--- src/rtl/io_xfer_ctrl_if.sv ---
`default_nettype none
// ============================================================================
// Module   : io_xfer_ctrl_if
// Purpose  : Shared-bus bundle between the I/O transfer controller, the I/O
//            memory, the data memory and the CPU bus arbiter.
// Revision : 1.0 - initial release
// ============================================================================
interface io_xfer_ctrl_if;
  logic        int_req;
  logic        int_ack;
  logic        bus_req;
  logic        bus_gnt;
  logic        io_cs_n;
  logic        io_rd_n;
  logic        io_wr_n;
  logic [9:0]  io_addr;
  logic [31:0] io_data;
  logic        dm_cs_n;
  logic        dm_wr_n;
  logic [11:0] dm_addr;
  logic [31:0] dm_data;
  logic        dm_data_oe;
  logic        done;

  modport master (
    input  int_req, bus_gnt, io_data,
    output int_ack, bus_req, io_cs_n, io_rd_n, io_wr_n, io_addr,
           dm_cs_n, dm_wr_n, dm_addr, dm_data, dm_data_oe, done
  );

  modport slave (
    output int_req, bus_gnt, io_data,
    input  int_ack, bus_req, io_cs_n, io_rd_n, io_wr_n, io_addr,
           dm_cs_n, dm_wr_n, dm_addr, dm_data, dm_data_oe, done
  );
endinterface
`default_nettype wire

--- src/rtl/io_xfer_ctrl.sv ---
`default_nettype none
// ============================================================================
// Module   : io_xfer_ctrl
// Purpose  : Interrupt-driven block copy from I/O memory to data memory over
//            the shared bus; XFER_STATS_EN adds transfer/stall counters.
// Revision : 1.0 - initial release
// ============================================================================
module io_xfer_ctrl #(
  parameter int unsigned XFER_LEN = 16,
  parameter logic [9:0]  IO_BASE  = 10'h000,
  parameter logic [11:0] DM_BASE  = 12'h100
) (
  input  logic           clk,
  input  logic           rst_n,
  io_xfer_ctrl_if.master bus
`ifdef XFER_STATS_EN
  ,
  output logic [15:0]    xfer_cnt,
  output logic [15:0]    stall_cnt
`endif
);

  localparam logic [9:0] C_LAST_IDX = 10'(XFER_LEN - 1);

  typedef enum logic [2:0] {
    S_IDLE = 3'd0,
    S_ACK  = 3'd1,
    S_BREQ = 3'd2,
    S_RD   = 3'd3,
    S_WR   = 3'd4,
    S_DONE = 3'd5
  } state_t;

  state_t      r_state;
  logic [9:0]  r_idx;
  logic [9:0]  r_io_addr;
  logic [11:0] r_dm_addr;
  logic [31:0] r_buf;
  logic        w_rd_act;
  logic        w_wr_act;

  always_ff @(posedge clk or negedge rst_n) begin
    if (!rst_n) begin
      r_state   <= S_IDLE;
      r_idx     <= '0;
      r_io_addr <= IO_BASE;
      r_dm_addr <= DM_BASE;
      r_buf     <= '0;
    end else begin
      case (r_state)
        S_IDLE: if (bus.int_req) r_state <= S_ACK;
        S_ACK:  if (!bus.int_req) r_state <= S_BREQ;
        S_BREQ: begin
          if (bus.bus_gnt) begin
            r_state   <= S_RD;
            r_idx     <= '0;
            r_io_addr <= IO_BASE;
            r_dm_addr <= DM_BASE;
          end
        end
        S_RD: begin
          if (bus.bus_gnt) begin
            r_buf   <= bus.io_data;
            r_state <= S_WR;
          end
        end
        S_WR: begin
          if (bus.bus_gnt) begin
            if (r_idx == C_LAST_IDX) begin
              r_state <= S_DONE;
            end else begin
              // Address registers wrap naturally at their widths.
              r_idx     <= r_idx + 10'd1;
              r_io_addr <= r_io_addr + 10'd1;
              r_dm_addr <= r_dm_addr + 12'd1;
              r_state   <= S_RD;
            end
          end
        end
        S_DONE:  r_state <= S_IDLE;
        default: r_state <= S_IDLE;
      endcase
    end
  end

  // Strobes are withheld whenever the arbiter has taken the bus back.
  assign w_rd_act = (r_state == S_RD) && bus.bus_gnt;
  assign w_wr_act = (r_state == S_WR) && bus.bus_gnt;

  assign bus.int_ack    = (r_state == S_ACK);
  assign bus.bus_req    = (r_state == S_BREQ) || (r_state == S_RD) || (r_state == S_WR);
  assign bus.done       = (r_state == S_DONE);
  assign bus.io_cs_n    = ~w_rd_act;
  assign bus.io_rd_n    = ~w_rd_act;
  assign bus.io_wr_n    = 1'b1;
  assign bus.io_addr    = r_io_addr;
  assign bus.dm_cs_n    = ~w_wr_act;
  assign bus.dm_wr_n    = ~w_wr_act;
  assign bus.dm_data_oe = w_wr_act;
  assign bus.dm_addr    = r_dm_addr;
  assign bus.dm_data    = r_buf;

`ifdef XFER_STATS_EN
  always_ff @(posedge clk or negedge rst_n) begin
    if (!rst_n) begin
      xfer_cnt  <= '0;
      stall_cnt <= '0;
    end else begin
      if ((r_state == S_DONE) && (xfer_cnt != 16'hFFFF))
        xfer_cnt <= xfer_cnt + 16'd1;
      if (((r_state == S_RD) || (r_state == S_WR)) && !bus.bus_gnt && (stall_cnt != 16'hFFFF))
        stall_cnt <= stall_cnt + 16'd1;
    end
  end
`endif

endmodule
`default_nettype wire

--- src/flat_wrapper.sv ---
// flat-port wrapper written by rule: the top's interface ports become plain ports
module io_xfer_ctrl_flat 
#(
  parameter int unsigned XFER_LEN = 16,
  parameter logic [9:0]  IO_BASE  = 10'h000,
  parameter logic [11:0] DM_BASE  = 12'h100
)
  (clk, rst_n, bus_int_req, bus_bus_gnt, bus_io_data, bus_int_ack, bus_bus_req, bus_io_cs_n, bus_io_rd_n, bus_io_wr_n, bus_io_addr, bus_dm_cs_n, bus_dm_wr_n, bus_dm_addr, bus_dm_data, bus_dm_data_oe, bus_done);
  io_xfer_ctrl_if bus_i ();
  input  logic clk;
  input  logic rst_n;
  input wire logic [$bits(bus_i.int_req)-1:0] bus_int_req;
  input wire logic [$bits(bus_i.bus_gnt)-1:0] bus_bus_gnt;
  input wire logic [$bits(bus_i.io_data)-1:0] bus_io_data;
  output wire logic [$bits(bus_i.int_ack)-1:0] bus_int_ack;
  output wire logic [$bits(bus_i.bus_req)-1:0] bus_bus_req;
  output wire logic [$bits(bus_i.io_cs_n)-1:0] bus_io_cs_n;
  output wire logic [$bits(bus_i.io_rd_n)-1:0] bus_io_rd_n;
  output wire logic [$bits(bus_i.io_wr_n)-1:0] bus_io_wr_n;
  output wire logic [$bits(bus_i.io_addr)-1:0] bus_io_addr;
  output wire logic [$bits(bus_i.dm_cs_n)-1:0] bus_dm_cs_n;
  output wire logic [$bits(bus_i.dm_wr_n)-1:0] bus_dm_wr_n;
  output wire logic [$bits(bus_i.dm_addr)-1:0] bus_dm_addr;
  output wire logic [$bits(bus_i.dm_data)-1:0] bus_dm_data;
  output wire logic [$bits(bus_i.dm_data_oe)-1:0] bus_dm_data_oe;
  output wire logic [$bits(bus_i.done)-1:0] bus_done;
  assign bus_i.int_req = bus_int_req;
  assign bus_i.bus_gnt = bus_bus_gnt;
  assign bus_i.io_data = bus_io_data;
  assign bus_int_ack = bus_i.int_ack;
  assign bus_bus_req = bus_i.bus_req;
  assign bus_io_cs_n = bus_i.io_cs_n;
  assign bus_io_rd_n = bus_i.io_rd_n;
  assign bus_io_wr_n = bus_i.io_wr_n;
  assign bus_io_addr = bus_i.io_addr;
  assign bus_dm_cs_n = bus_i.dm_cs_n;
  assign bus_dm_wr_n = bus_i.dm_wr_n;
  assign bus_dm_addr = bus_i.dm_addr;
  assign bus_dm_data = bus_i.dm_data;
  assign bus_dm_data_oe = bus_i.dm_data_oe;
  assign bus_done = bus_i.done;
  io_xfer_ctrl #(.XFER_LEN(XFER_LEN), .IO_BASE(IO_BASE), .DM_BASE(DM_BASE)) u_core (.clk(clk), .rst_n(rst_n), .bus(bus_i));
endmodule
--- config.mk ---
export PLATFORM = ihp-sg13g2
export DESIGN_NAME = io_xfer_ctrl_flat
export DESIGN_NICKNAME = d
export VERILOG_FILES = /design/src/rtl/io_xfer_ctrl_if.sv /design/src/rtl/io_xfer_ctrl.sv /design/src/flat_wrapper.sv
export SDC_FILE = /design/constraint.sdc
export NUM_CORES = 1
export LEC_CHECK = 0
export ABC_AREA = 0
export BUFFER_PORTS_ARGS = -buffer_cell sg13g2_buf_2
export CAP_MARGIN = 20
export CORE_MARGIN = 20
export CORE_UTILIZATION = 56
export DETAILED_ROUTE_END_ITERATION = 10
export PLACE_DENSITY = 0.84
export SLEW_MARGIN = 20
export SYNTH_ARGS = -nofsm -noshare
export SYNTH_HDL_FRONTEND = slang
export SYNTH_SLANG_ARGS = --single-unit
--- constraint.sdc ---
create_clock -name clk -period 3.7 [get_ports clk]
set_clock_uncertainty 0.2 [all_clocks]
set_input_delay 0.74 -clock clk [delete_from_list [all_inputs] [get_ports clk]]
set_output_delay 0.74 -clock clk [all_outputs]
set_load 0.05 [all_outputs]
==> results of run 1 <==
==> state kept, by name, indices dropped and copies added, names as in the netlist <==
signal,cells
u_core.bus.dm_addr,12
u_core.bus.dm_data,32
u_core.bus.io_addr,10
u_core.r_idx,10
u_core.r_state,3
==> worst max-delay path, cell delays in order <==
cell     delay (ps)
buf_2            80
nor2b_1         160
nand2_2         130
buf_1           160
inv_1            50
buf_2           140
==> power by group <==
group | internal, mW | switching [mW]
Sequential | 1.28 | 0.0943
Clock | 0.336 | 0.202
Combinational | 0.289 | 0.564
Total | 1.90 | 0.861
==> through the flow <==
stage               cell area [um^2]  std cells  power, mW
floorplan                       5680        276       1.96
global placement                6550        381       2.21
detailed placement              6550        381       2.24
CTS                             7010        411       2.78
global route                    7010        411       2.86
finish                          7010        411       2.76
==> placed cells by master (no fill, tap or decap), types with 3 or more instances in the layout <==
| master | instances |
|---|---|
| a21o_1 | 7 |
| a21oi_1 | 6 |
| and2_1 | 7 |
| and3_1 | 3 |
| and4_1 | 3 |
| buf_1 | 24 |
| buf_2 | 97 |
| buf_8 | 16 |
| dfrbpq_1 | 67 |
| inv_1 | 18 |
| mux2_1 | 33 |
| nand2_1 | 12 |
| nand2b_1 | 5 |
| nand3_1 | 12 |
| nand4_1 | 11 |
| nor2_1 | 30 |
| nor2b_1 | 4 |
| nor3_1 | 4 |
| nor4_1 | 4 |
| nor4_2 | 4 |
| o21ai_1 | 12 |
| xnor2_1 | 6 |
| xor2_1 | 13 |
==> kinds of logic after synthesis <==
logic type      share of synthesized area (%)
simple gates                             17.9
flops                                    57.8
mux                                      10.5
compound gates                           5.08
buf+inv                                  3.67
xor+xnor                                 4.86
other cells                             0.128
==> worst min path at each step <==
| stage | endpoint | cells past startpoint | slack [ps] | startpoint |
|---|---|---|---|---|
| after floorplan | u_core.r_idx[1] | 2 | 90 | u_core.r_idx[1] |
| after global placement | u_core.r_idx[1] | 2 | 110 | u_core.r_idx[1] |
| after detailed placement | u_core.bus.dm_data[9] | 1 | 110 | u_core.bus.dm_data[9] |
| after CTS | u_core.bus.dm_data[13] | 1 | 120 | u_core.bus.dm_data[13] |
| after global routing | u_core.bus.dm_data[14] | 1 | 130 | u_core.bus.dm_data[14] |
| final | u_core.bus.dm_data[14] | 1 | 120 | u_core.bus.dm_data[14] |
==> cell type report <==
cell class / count / area share, %
inverters: 5 / 0.388
clock buffers: 17 / 5.59
tie cells: 1 / 0.103
clock inverters: 13 / 1.01
flip-flops and latches: 67 / 46.8
multi-input cells: 187 / 31.1
repair buffers: 121 / 15.0
==> routing by layer <==
layer | track usage, % | wire length [um] | vias up
Metal5 | 0 | 0 | -
Metal4 | 0 | 163 | 0
Metal3 | 12.0 | 4620 | 30
Metal2 | 22.8 | 6910 | 1144
Metal1 | - | - | 1271
==> flow_metrics.py, run 1 <==
metrics = {
    "run_status": {
        "status": "finished, violations left",
        "violations": "max-fanout violations",
    },
    "global_routing": {
        "grt_pass1_vias": 2607,
        "grt_overflow": 0,
        "grt_util_all_layers_pct": 8.34,
        "grt_pass1_wl_mm": 18.0,
        "grt_max_degree": 17,
        "antenna_found_initial": 0,
    },
    "cells_and_area": {
        "antennaDiodeCount": 0,
        "final_util_pct": 74.0,
        "seq_area_um2": 3280,
        "fill_cells": 393,
        "layout-drive-gt1-share_pct": 29.9,
        "syn_to_final_growth_pct": 23.5,
        "nets": 436,
        "multiInputGateArea_um2": 2180,
    },
    "floorplan": {
        "tap_cells": 0,
        "die_w_um": 141,
        "rows": 25,
        "die_height_um": 141,
        "coreArea_um2": 9480,
        "die_area_um2": 19800,
        "io-pin-count": 99,
        "initial_utilization_pct": 59.9,
    },
    "timing": {
        "slew_headroom_pct": 83.1,
        "setup_slack_ps": 1290,
        "hold_violations": 0,
        "rsz0062_at_grt": "false",
        "setup_tns_ps": 0,
        "fin_crit_ps": 2410,
        "drv_fanout": 1,
        "worstMarginPinSlew_ps": 423,
        "finalCritPeriodShare_pct": 65.1,
        "fmax_mhz": 415,
        "hold-worst-slack_ps": 117,
        "finalSetupViolations": 0,
        "slew_violations": 0,
    },
    "critical_path": {
        "cp-start-kind": "input pin",
        "endpoint_kind": "primary output",
        "r2r_end": "u_core.bus.dm_data[11]",
        "crit_start": "bus_bus_gnt",
        "required_ps": 2760,
        "reg2reg_slack_ps": 1820,
        "worst-endpoint-arrival_ps": 1470,
        "worstPathMaxFanout": 6,
        "critPathKind": "input pin to primary output",
        "rr_worst_depth": 7,
        "crit_end": "bus_dm_data_oe",
        "timing.rr.start": "u_core.r_state[2]",
    },
    "yosys": {
        "synth_common_cells": "dfrbpq_1 (67), mux2_1 (33), nor2_1 (30), xor2_1 (13)",
        "synthesis.nets": 312,
        "yosysMostFrequentCell": "dfrbpq_1",
        "ys_ff_latch": 67,
        "mappedNetlistArea_um2": 5680,
        "synth-warning-count": 1,
        "syn_area_per_cell_um2": 20.6,
        "synth_top_area_share_pct": 57.8,
        "ys_seq_area_share_pct": 57.8,
        "synth_cells": 276,
        "ys.flop_type": "dfrbpq_1",
        "yosysTopAreaCell": "dfrbpq_1",
        "ys_types": 32,
        "synth_area_leaders": "dfrbpq_1 (58%), mux2_1 (11%), nor2_1 (3.8%), xor2_1 (3.3%), nand4_1 (2.1%)",
    },
    "clock_tree": {
        "postCtsSetupBuffers": 0,
        "numCtsBuffers": 17,
        "cts.path.max_buffers": 2,
        "htree_levels": 4,
        "cts_resized": 0,
        "cts_tree": "built",
        "cts.clk_slew.worst_paths_ps": 30,
        "root_buffer": "buf_4",
        "clock_sinks": 67,
        "postCtsHoldBufs": 0,
        "worstSkewPairLatency_ps": 330,
    },
    "routing": {
        "drtAntennaViolNets": 0,
        "drt_wl_total_mm": 11.7,
        "vias_per_cell": 5.95,
        "drcViolationCount": 0,
        "drtPass1Iterations": 4,
        "drt-initial-drc-count": 120,
        "vias": 2445,
        "wire_per_inst_um": 28.4,
    },
    "place": {
        "numPortBuffers": 97,
        "gp_congestion": 0.531,
        "pre_cts_slack_ps": 1320,
        "hpwlAfterDp_mm": 9.43,
    },
    "power_and_ir_drop": {
        "p_leak_nw": 207,
        "cellPowerDensity_nw_per_um2": 394,
        "vdd.ir_drop.worst_uv": 4570,
    },
    "min_path": {
        "hp-class": "register to register",
    },
    "job": {
        "maxCapViolCount": 0,
    },
}
(Power assumes the default switching activity.)
==> inputs of run 2 (changes only) <==
--- a/config.mk
+++ b/config.mk
@@ -9,9 +9,9 @@
 export BUFFER_PORTS_ARGS = -buffer_cell sg13g2_buf_2
 export CAP_MARGIN = 20
 export CORE_MARGIN = 20
-export CORE_UTILIZATION = 56
+export CORE_UTILIZATION = 52
 export DETAILED_ROUTE_END_ITERATION = 10
-export PLACE_DENSITY = 0.84
+export PLACE_DENSITY = 0.78
 export SLEW_MARGIN = 20
 export SYNTH_ARGS = -nofsm -noshare
 export SYNTH_HDL_FRONTEND = slang
==> constraint.sdc (replaced) <==
create_clock -name clk -period 2.3 [get_ports clk]
set_clock_uncertainty 0.2 [all_clocks]
set_input_delay 0.46 -clock clk [delete_from_list [all_inputs] [get_ports clk]]
set_output_delay 0.46 -clock clk [all_outputs]
set_load 0.05 [all_outputs]
==> run 2 against run 1 <==
The flow still finishes with violations (max-fanout violations). Sequential power grew 61%. Via count decreased by 1.5%. Combinational power up 62%. Die area up 5.5%. Global-route usage decreased by 0.40 points. Routed wire length grew 1.9%. Total power is 61% higher. Critical path depth is 1 lower.
==> flow_metrics.py, run 2 (same netlist as run 1, synthesis figures left out) <==
metrics = {
    "global_routing": {
        "grt_pass1_vias": 2578,
        "grt_pass1_wl_mm": 18.3,
        "grt_max_degree": 17,
        "antenna_found_initial": 0,
        "grt_overflow": 0,
        "grt_util_all_layers_pct": 7.94,
    },
    "clock_tree": {
        "cts.clk_slew.worst_paths_ps": 30,
        "cts_tree": "built",
        "htree_levels": 4,
        "clock_sinks": 67,
        "numCtsBuffers": 17,
        "cts_resized": 0,
        "postCtsHoldBufs": 0,
        "root_buffer": "buf_4",
        "worstSkewPairLatency_ps": 330,
        "cts.path.max_buffers": 2,
        "postCtsSetupBuffers": 0,
    },
    "routing": {
        "drtPass1Iterations": 4,
        "drt-initial-drc-count": 80,
        "drcViolationCount": 0,
        "vias_per_cell": 5.85,
        "drt_wl_total_mm": 11.9,
        "drtAntennaViolNets": 0,
        "wire_per_inst_um": 28.9,
        "vias": 2409,
    },
    "place": {
        "hpwlAfterDp_mm": 9.36,
        "numPortBuffers": 97,
        "dp_cells": 382,
        "gp_congestion": 0.561,
    },
    "critical_path": {
        "worst-endpoint-arrival_ps": 1260,
        "worstPathMaxFanout": 8,
        "critPathKind": "register to primary output",
        "required_ps": 1640,
        "cp-start-kind": "register",
        "endpoint_kind": "primary output",
        "rr_worst_depth": 7,
        "reg2reg_slack_ps": 700,
    },
    "timing": {
        "setup_tns_ps": 0,
        "finalSetupViolations": 0,
        "rsz0062_at_grt": "false",
        "fin_crit_ps": 1920,
        "worstMarginPinSlew_ps": 356,
        "slew_headroom_pct": 85.8,
        "drv_fanout": 1,
        "slew_violations": 0,
        "hold_violations": 0,
        "fmax_mhz": 520,
        "finalCritPeriodShare_pct": 83.5,
    },
    "floorplan": {
        "rows": 26,
        "die_height_um": 145,
        "io-pin-count": 99,
        "die_area_um2": 20900,
        "coreArea_um2": 10200,
        "initial_utilization_pct": 55.5,
        "die_w_um": 145,
        "tap_cells": 0,
    },
    "cells_and_area": {
        "nets": 437,
        "antennaDiodeCount": 0,
        "syn_to_final_growth_pct": 23.6,
        "layout-drive-gt1-share_pct": 29.9,
        "mostFrequentLayoutCells": "buf_2 (97), dfrbpq_1 (67), mux2_1 (33)",
        "stdcell_count": 412,
        "final_common_cell": "buf_2",
        "largest_reg_flops": 32,
    },
    "min_path": {
        "hp-class": "register to register",
        "hold_depth": 1,
    },
    "run_status": {
        "status": "finished, violations left",
        "violations": "max-fanout violations",
    },
    "power_and_ir_drop": {
        "cellPowerDensity_nw_per_um2": 633,
        "p_leak_nw": 246,
        "vdd.ir_drop.worst_uv": 7100,
    },
    "job": {
        "maxCapViolCount": 0,
    },
}
==> run 2: final cells by class <==
cell class | count | area [um^2]
clock buffer | 17 | 392
clock inverter | 13 | 70.8
fill | 490 | 3220
inverter | 5 | 27.2
multi-input combinational | 187 | 2180
sequential | 67 | 3280
tie | 1 | 7.26
timing repair buffer | 122 | 1060
==> run 2: final timing paths <==
check / end / start
worst min-delay path: u_core.bus.dm_data[1] / u_core.bus.dm_data[1]
worst min register to register: u_core.bus.dm_data[1] / u_core.bus.dm_data[1]
min in group asynchronous: u_core.bus.dm_addr[1] / rst_n
max in group asynchronous: u_core.r_idx[2] / rst_n
worst max-delay path: bus_dm_data_oe / u_core.r_state[2]
worst max register to register: u_core.bus.dm_addr[3] / u_core.r_state[2]
==> run 2: worst max-delay path: stages, from the launching register on <==
cell and delay, ps:
dfrbpq_1 260, nor2b_1 210, nand2_2 120, buf_1 150
inv_1 50, buf_2 140
==> run 2: power by group <==
group / internal, mW / switching [mW]
registers: 2.05 / 0.143
logic: 0.464 / 0.914
clock network: 0.540 / 0.331
total: 3.06 / 1.39
==> run 2: metal layers <==
layer / track usage [%] / share of wire, % / routed length (um) / vias to the layer above
Metal5: 0 / 0 / 0 / -
Metal4: 0 / 1.3 / 151 / 0
Metal3: 11.8 / 42 / 4970 / 33
Metal2: 21.2 / 57 / 6790 / 1097
Metal1: - / - / - / 1279
==> run 2: stage by stage <==
step	power (mW)	worst slack (ps)	area [um^2]	utilization, %	hold WS [ps]
floorplan	3.16	523	5680	-	88.9
global placement	3.56	504	6560	64.1	105
detailed placement	3.59	501	6560	64.1	109
CTS	4.48	361	7020	68.6	108
global route	4.61	273	7020	68.6	84.5
finish	4.45	379	7020	68.6	118
==> inputs of run 3 (changes only) <==
--- a/config.mk
+++ b/config.mk
@@ -5,13 +5,13 @@
 export SDC_FILE = /design/constraint.sdc
 export NUM_CORES = 1
 export LEC_CHECK = 0
-export ABC_AREA = 0
+export ABC_AREA = 1
 export BUFFER_PORTS_ARGS = -buffer_cell sg13g2_buf_2
 export CAP_MARGIN = 20
 export CORE_MARGIN = 20
-export CORE_UTILIZATION = 52
+export CORE_UTILIZATION = 47
 export DETAILED_ROUTE_END_ITERATION = 10
-export PLACE_DENSITY = 0.78
+export PLACE_DENSITY = 0.75
 export SLEW_MARGIN = 20
 export SYNTH_ARGS = -nofsm -noshare
 export SYNTH_HDL_FRONTEND = slang
==> constraint.sdc (replaced) <==
create_clock -name clk -period 1.6 [get_ports clk]
set_clock_uncertainty 0.2 [all_clocks]
set_input_delay 0.32 -clock clk [delete_from_list [all_inputs] [get_ports clk]]
set_output_delay 0.32 -clock clk [all_outputs]
set_load 0.05 [all_outputs]
==> run 3 against run 2 <==
The flow still finishes with violations (max-fanout violations). Highest routed layer is now Metal5. Total power up 53%. Sequential share of layout area down 3.7 points. Cell count up 17%. Critical endpoint is now bus_io_cs_n. Largest power group unchanged.
==> flow_metrics.py, run 3 <==
metrics = {
    "yosys": {
        "synth_area_leaders": "dfrbpq_1 (60%), mux2_1 (11%), nor2_1 (5.2%), nand2_1 (3.2%), inv_1 (3.0%)",
        "yosysMostFrequentCell": "dfrbpq_1",
        "ys_types": 24,
        "synth-warning-count": 1,
        "synth_cells": 290,
        "synth_top_area_share_pct": 59.9,
        "ys.flop_type": "dfrbpq_1",
        "ys_seq_area_share_pct": 59.9,
        "ys_ff_latch": 67,
        "mappedNetlistArea_um2": 5480,
        "synthesis.nets": 326,
        "yosysTopAreaCell": "dfrbpq_1",
        "synth_common_cells": "dfrbpq_1 (67), nor2_1 (39), mux2_1 (32), inv_1 (30), nand2_1 (24)",
        "syn_area_per_cell_um2": 18.9,
    },
    "clock_tree": {
        "htree_levels": 4,
        "worstSkewPairLatency_ps": 330,
        "cts.clk_slew.worst_paths_ps": 30,
        "cts_tree": "built",
        "clock_sinks": 67,
        "root_buffer": "buf_4",
        "cts.path.max_buffers": 2,
        "numCtsBuffers": 17,
    },
    "timing": {
        "drv_fanout": 1,
        "slew_headroom_pct": 91.2,
        "hold_violations": 0,
        "finalSetupViolations": 0,
        "slew_violations": 0,
        "fin_crit_ps": 1540,
        "hold-worst-slack_ps": 32.4,
        "rsz0062_at_grt": "true",
        "fmax_mhz": 649,
        "setup_tns_ps": 0,
        "worstMarginPinSlew_ps": 221,
        "finalCritPeriodShare_pct": 96.3,
    },
    "run_status": {
        "status": "finished, violations left",
        "violations": "max-fanout violations",
    },
    "power_and_ir_drop": {
        "finalPower_mw": 6.81,
        "vdd.ir_drop.worst_uv": 15000,
        "cellPowerDensity_nw_per_um2": 892,
        "p_leak_nw": 273,
    },
    "critical_path": {
        "worstPathMaxFanout": 4,
        "critPathKind": "register to primary output",
        "required_ps": 1080,
        "cp-start-kind": "register",
        "endpoint_kind": "primary output",
        "rr_worst_depth": 9,
        "crit_end": "bus_io_cs_n",
        "r2r_end": "u_core.bus.dm_addr[6]",
        "crit_start": "u_core.r_state[1]",
        "reg2reg_slack_ps": 120,
        "timing.rr.start": "u_core.r_idx[6]",
        "worst-endpoint-arrival_ps": 1020,
    },
    "cells_and_area": {
        "antennaDiodeCount": 0,
        "syn_to_final_growth_pct": 39.4,
        "final_common_cell": "buf_2",
        "nets": 505,
        "final_util_pct": 69.6,
        "layout-drive-gt1-share_pct": 31.0,
        "mostFrequentLayoutCells": "buf_2 (102), dfrbpq_1 (65), inv_1 (41)",
        "largest_reg_flops": 32,
    },
    "routing": {
        "vias_per_cell": 5.43,
        "drcViolationCount": 0,
        "drt-initial-drc-count": 133,
        "drtAntennaViolNets": 0,
        "drtPass1Iterations": 4,
        "wire_per_inst_um": 25.1,
        "vias": 2606,
        "drt_wl_total_mm": 12.1,
    },
    "floorplan": {
        "die_height_um": 148,
        "io-pin-count": 99,
        "initial_utilization_pct": 49.9,
        "die_area_um2": 21900,
        "die_w_um": 148,
        "rows": 27,
        "tap_cells": 0,
        "coreArea_um2": 11000,
    },
    "job": {
        "maxCapViolCount": 0,
    },
    "global_routing": {
        "grt_pass1_wl_mm": 18.3,
        "grt_overflow": 0,
        "grt_pass1_vias": 2695,
        "grt_max_degree": 17,
        "antenna_found_initial": 0,
        "grt_util_all_layers_pct": 7.57,
    },
    "place": {
        "gp_congestion": 0.529,
        "numPortBuffers": 97,
        "hpwlAfterDp_mm": 8.68,
    },
    "min_path": {
        "hp-class": "input pin to asynchronous set/reset pin",
    },
}
## run 3: through the flow
step	area (um^2)	instances	worst slack, ps
floorplan	5480	290	102
global placement	6480	407	139
detailed placement	6480	407	87.4
CTS	7530	472	-15.6
global route	7640	480	-17.1
finish	7640	480	58.4
## run 3: area by class of cell
type	instances	area [um^2]
sequential	67	3290
inverter	33	196
clock inverter	13	70.8
multi-input combinational	179	1900
fill	489	3340
clock buffer	17	392
tie	1	7.26
timing repair buffer	170	1780
## run 3: cells by family (layout without fill, tap and decap cells)
logic type,Yosys count,in the layout,synth area share [%]
AOI/OAI and AO/OA,31,31,5.30
xor gates and xnor gates,3,3,0.795
buffers and inverters,43,233,5.37
DFF,67,67,59.9
muxes,32,32,10.6
other,1,1,0.132
and+or+nand+nor,113,113,17.9
## run 3: worst min-delay path by stage
stage | from | endpoint | slack, ps | cells past startpoint
final | rst_n | u_core.r_state[1] | 30 | 1
after floorplan | u_core.r_idx[2] | u_core.r_idx[2] | 70 | 2
after global placement | u_core.r_idx[2] | u_core.r_idx[2] | 90 | 2
after CTS | rst_n | u_core.r_state[1] | 20 | 1
after detailed placement | u_core.r_idx[2] | u_core.r_idx[2] | 90 | 2
after global routing | rst_n | u_core.r_state[1] | 10 | 1
## run 3: timing repair
item / in CTS / in global routing
pin swaps: 2 / 5
endpoints found under the hold margin: 33 / 0
resized for setup: 5 / 10
setup buffers: 2 / 8
hold buffers: 33 / 0
endpoints found under the setup margin: 3 / 11
## run 3: worst max-delay path: stages (launching register included)
cell      delay [ps]
dfrbpq_2         200
inv_2             50
nor2_1           110
nand3_1          100
buf_4            100
buf_2            140
## run 3: power breakdown
group | internal (mW) | switching (mW) | total, mW
Clock | 0.776 | 0.480 | 1.26
Sequential | 3.01 | 0.218 | 3.23
Combinational | 0.847 | 1.48 | 2.33
## run 3: metal layers
layer | wire (um) | vias up | share of wire, % | global-route usage [%]
Metal1 | - | 1376 | - | -
Metal2 | 7240 | 1178 | 60 | 21.1
Metal3 | 4550 | 49 | 38 | 10.5
Metal4 | 247 | 3 | 2.0 | 0
Metal5 | 18 | - | 0.15 | 0
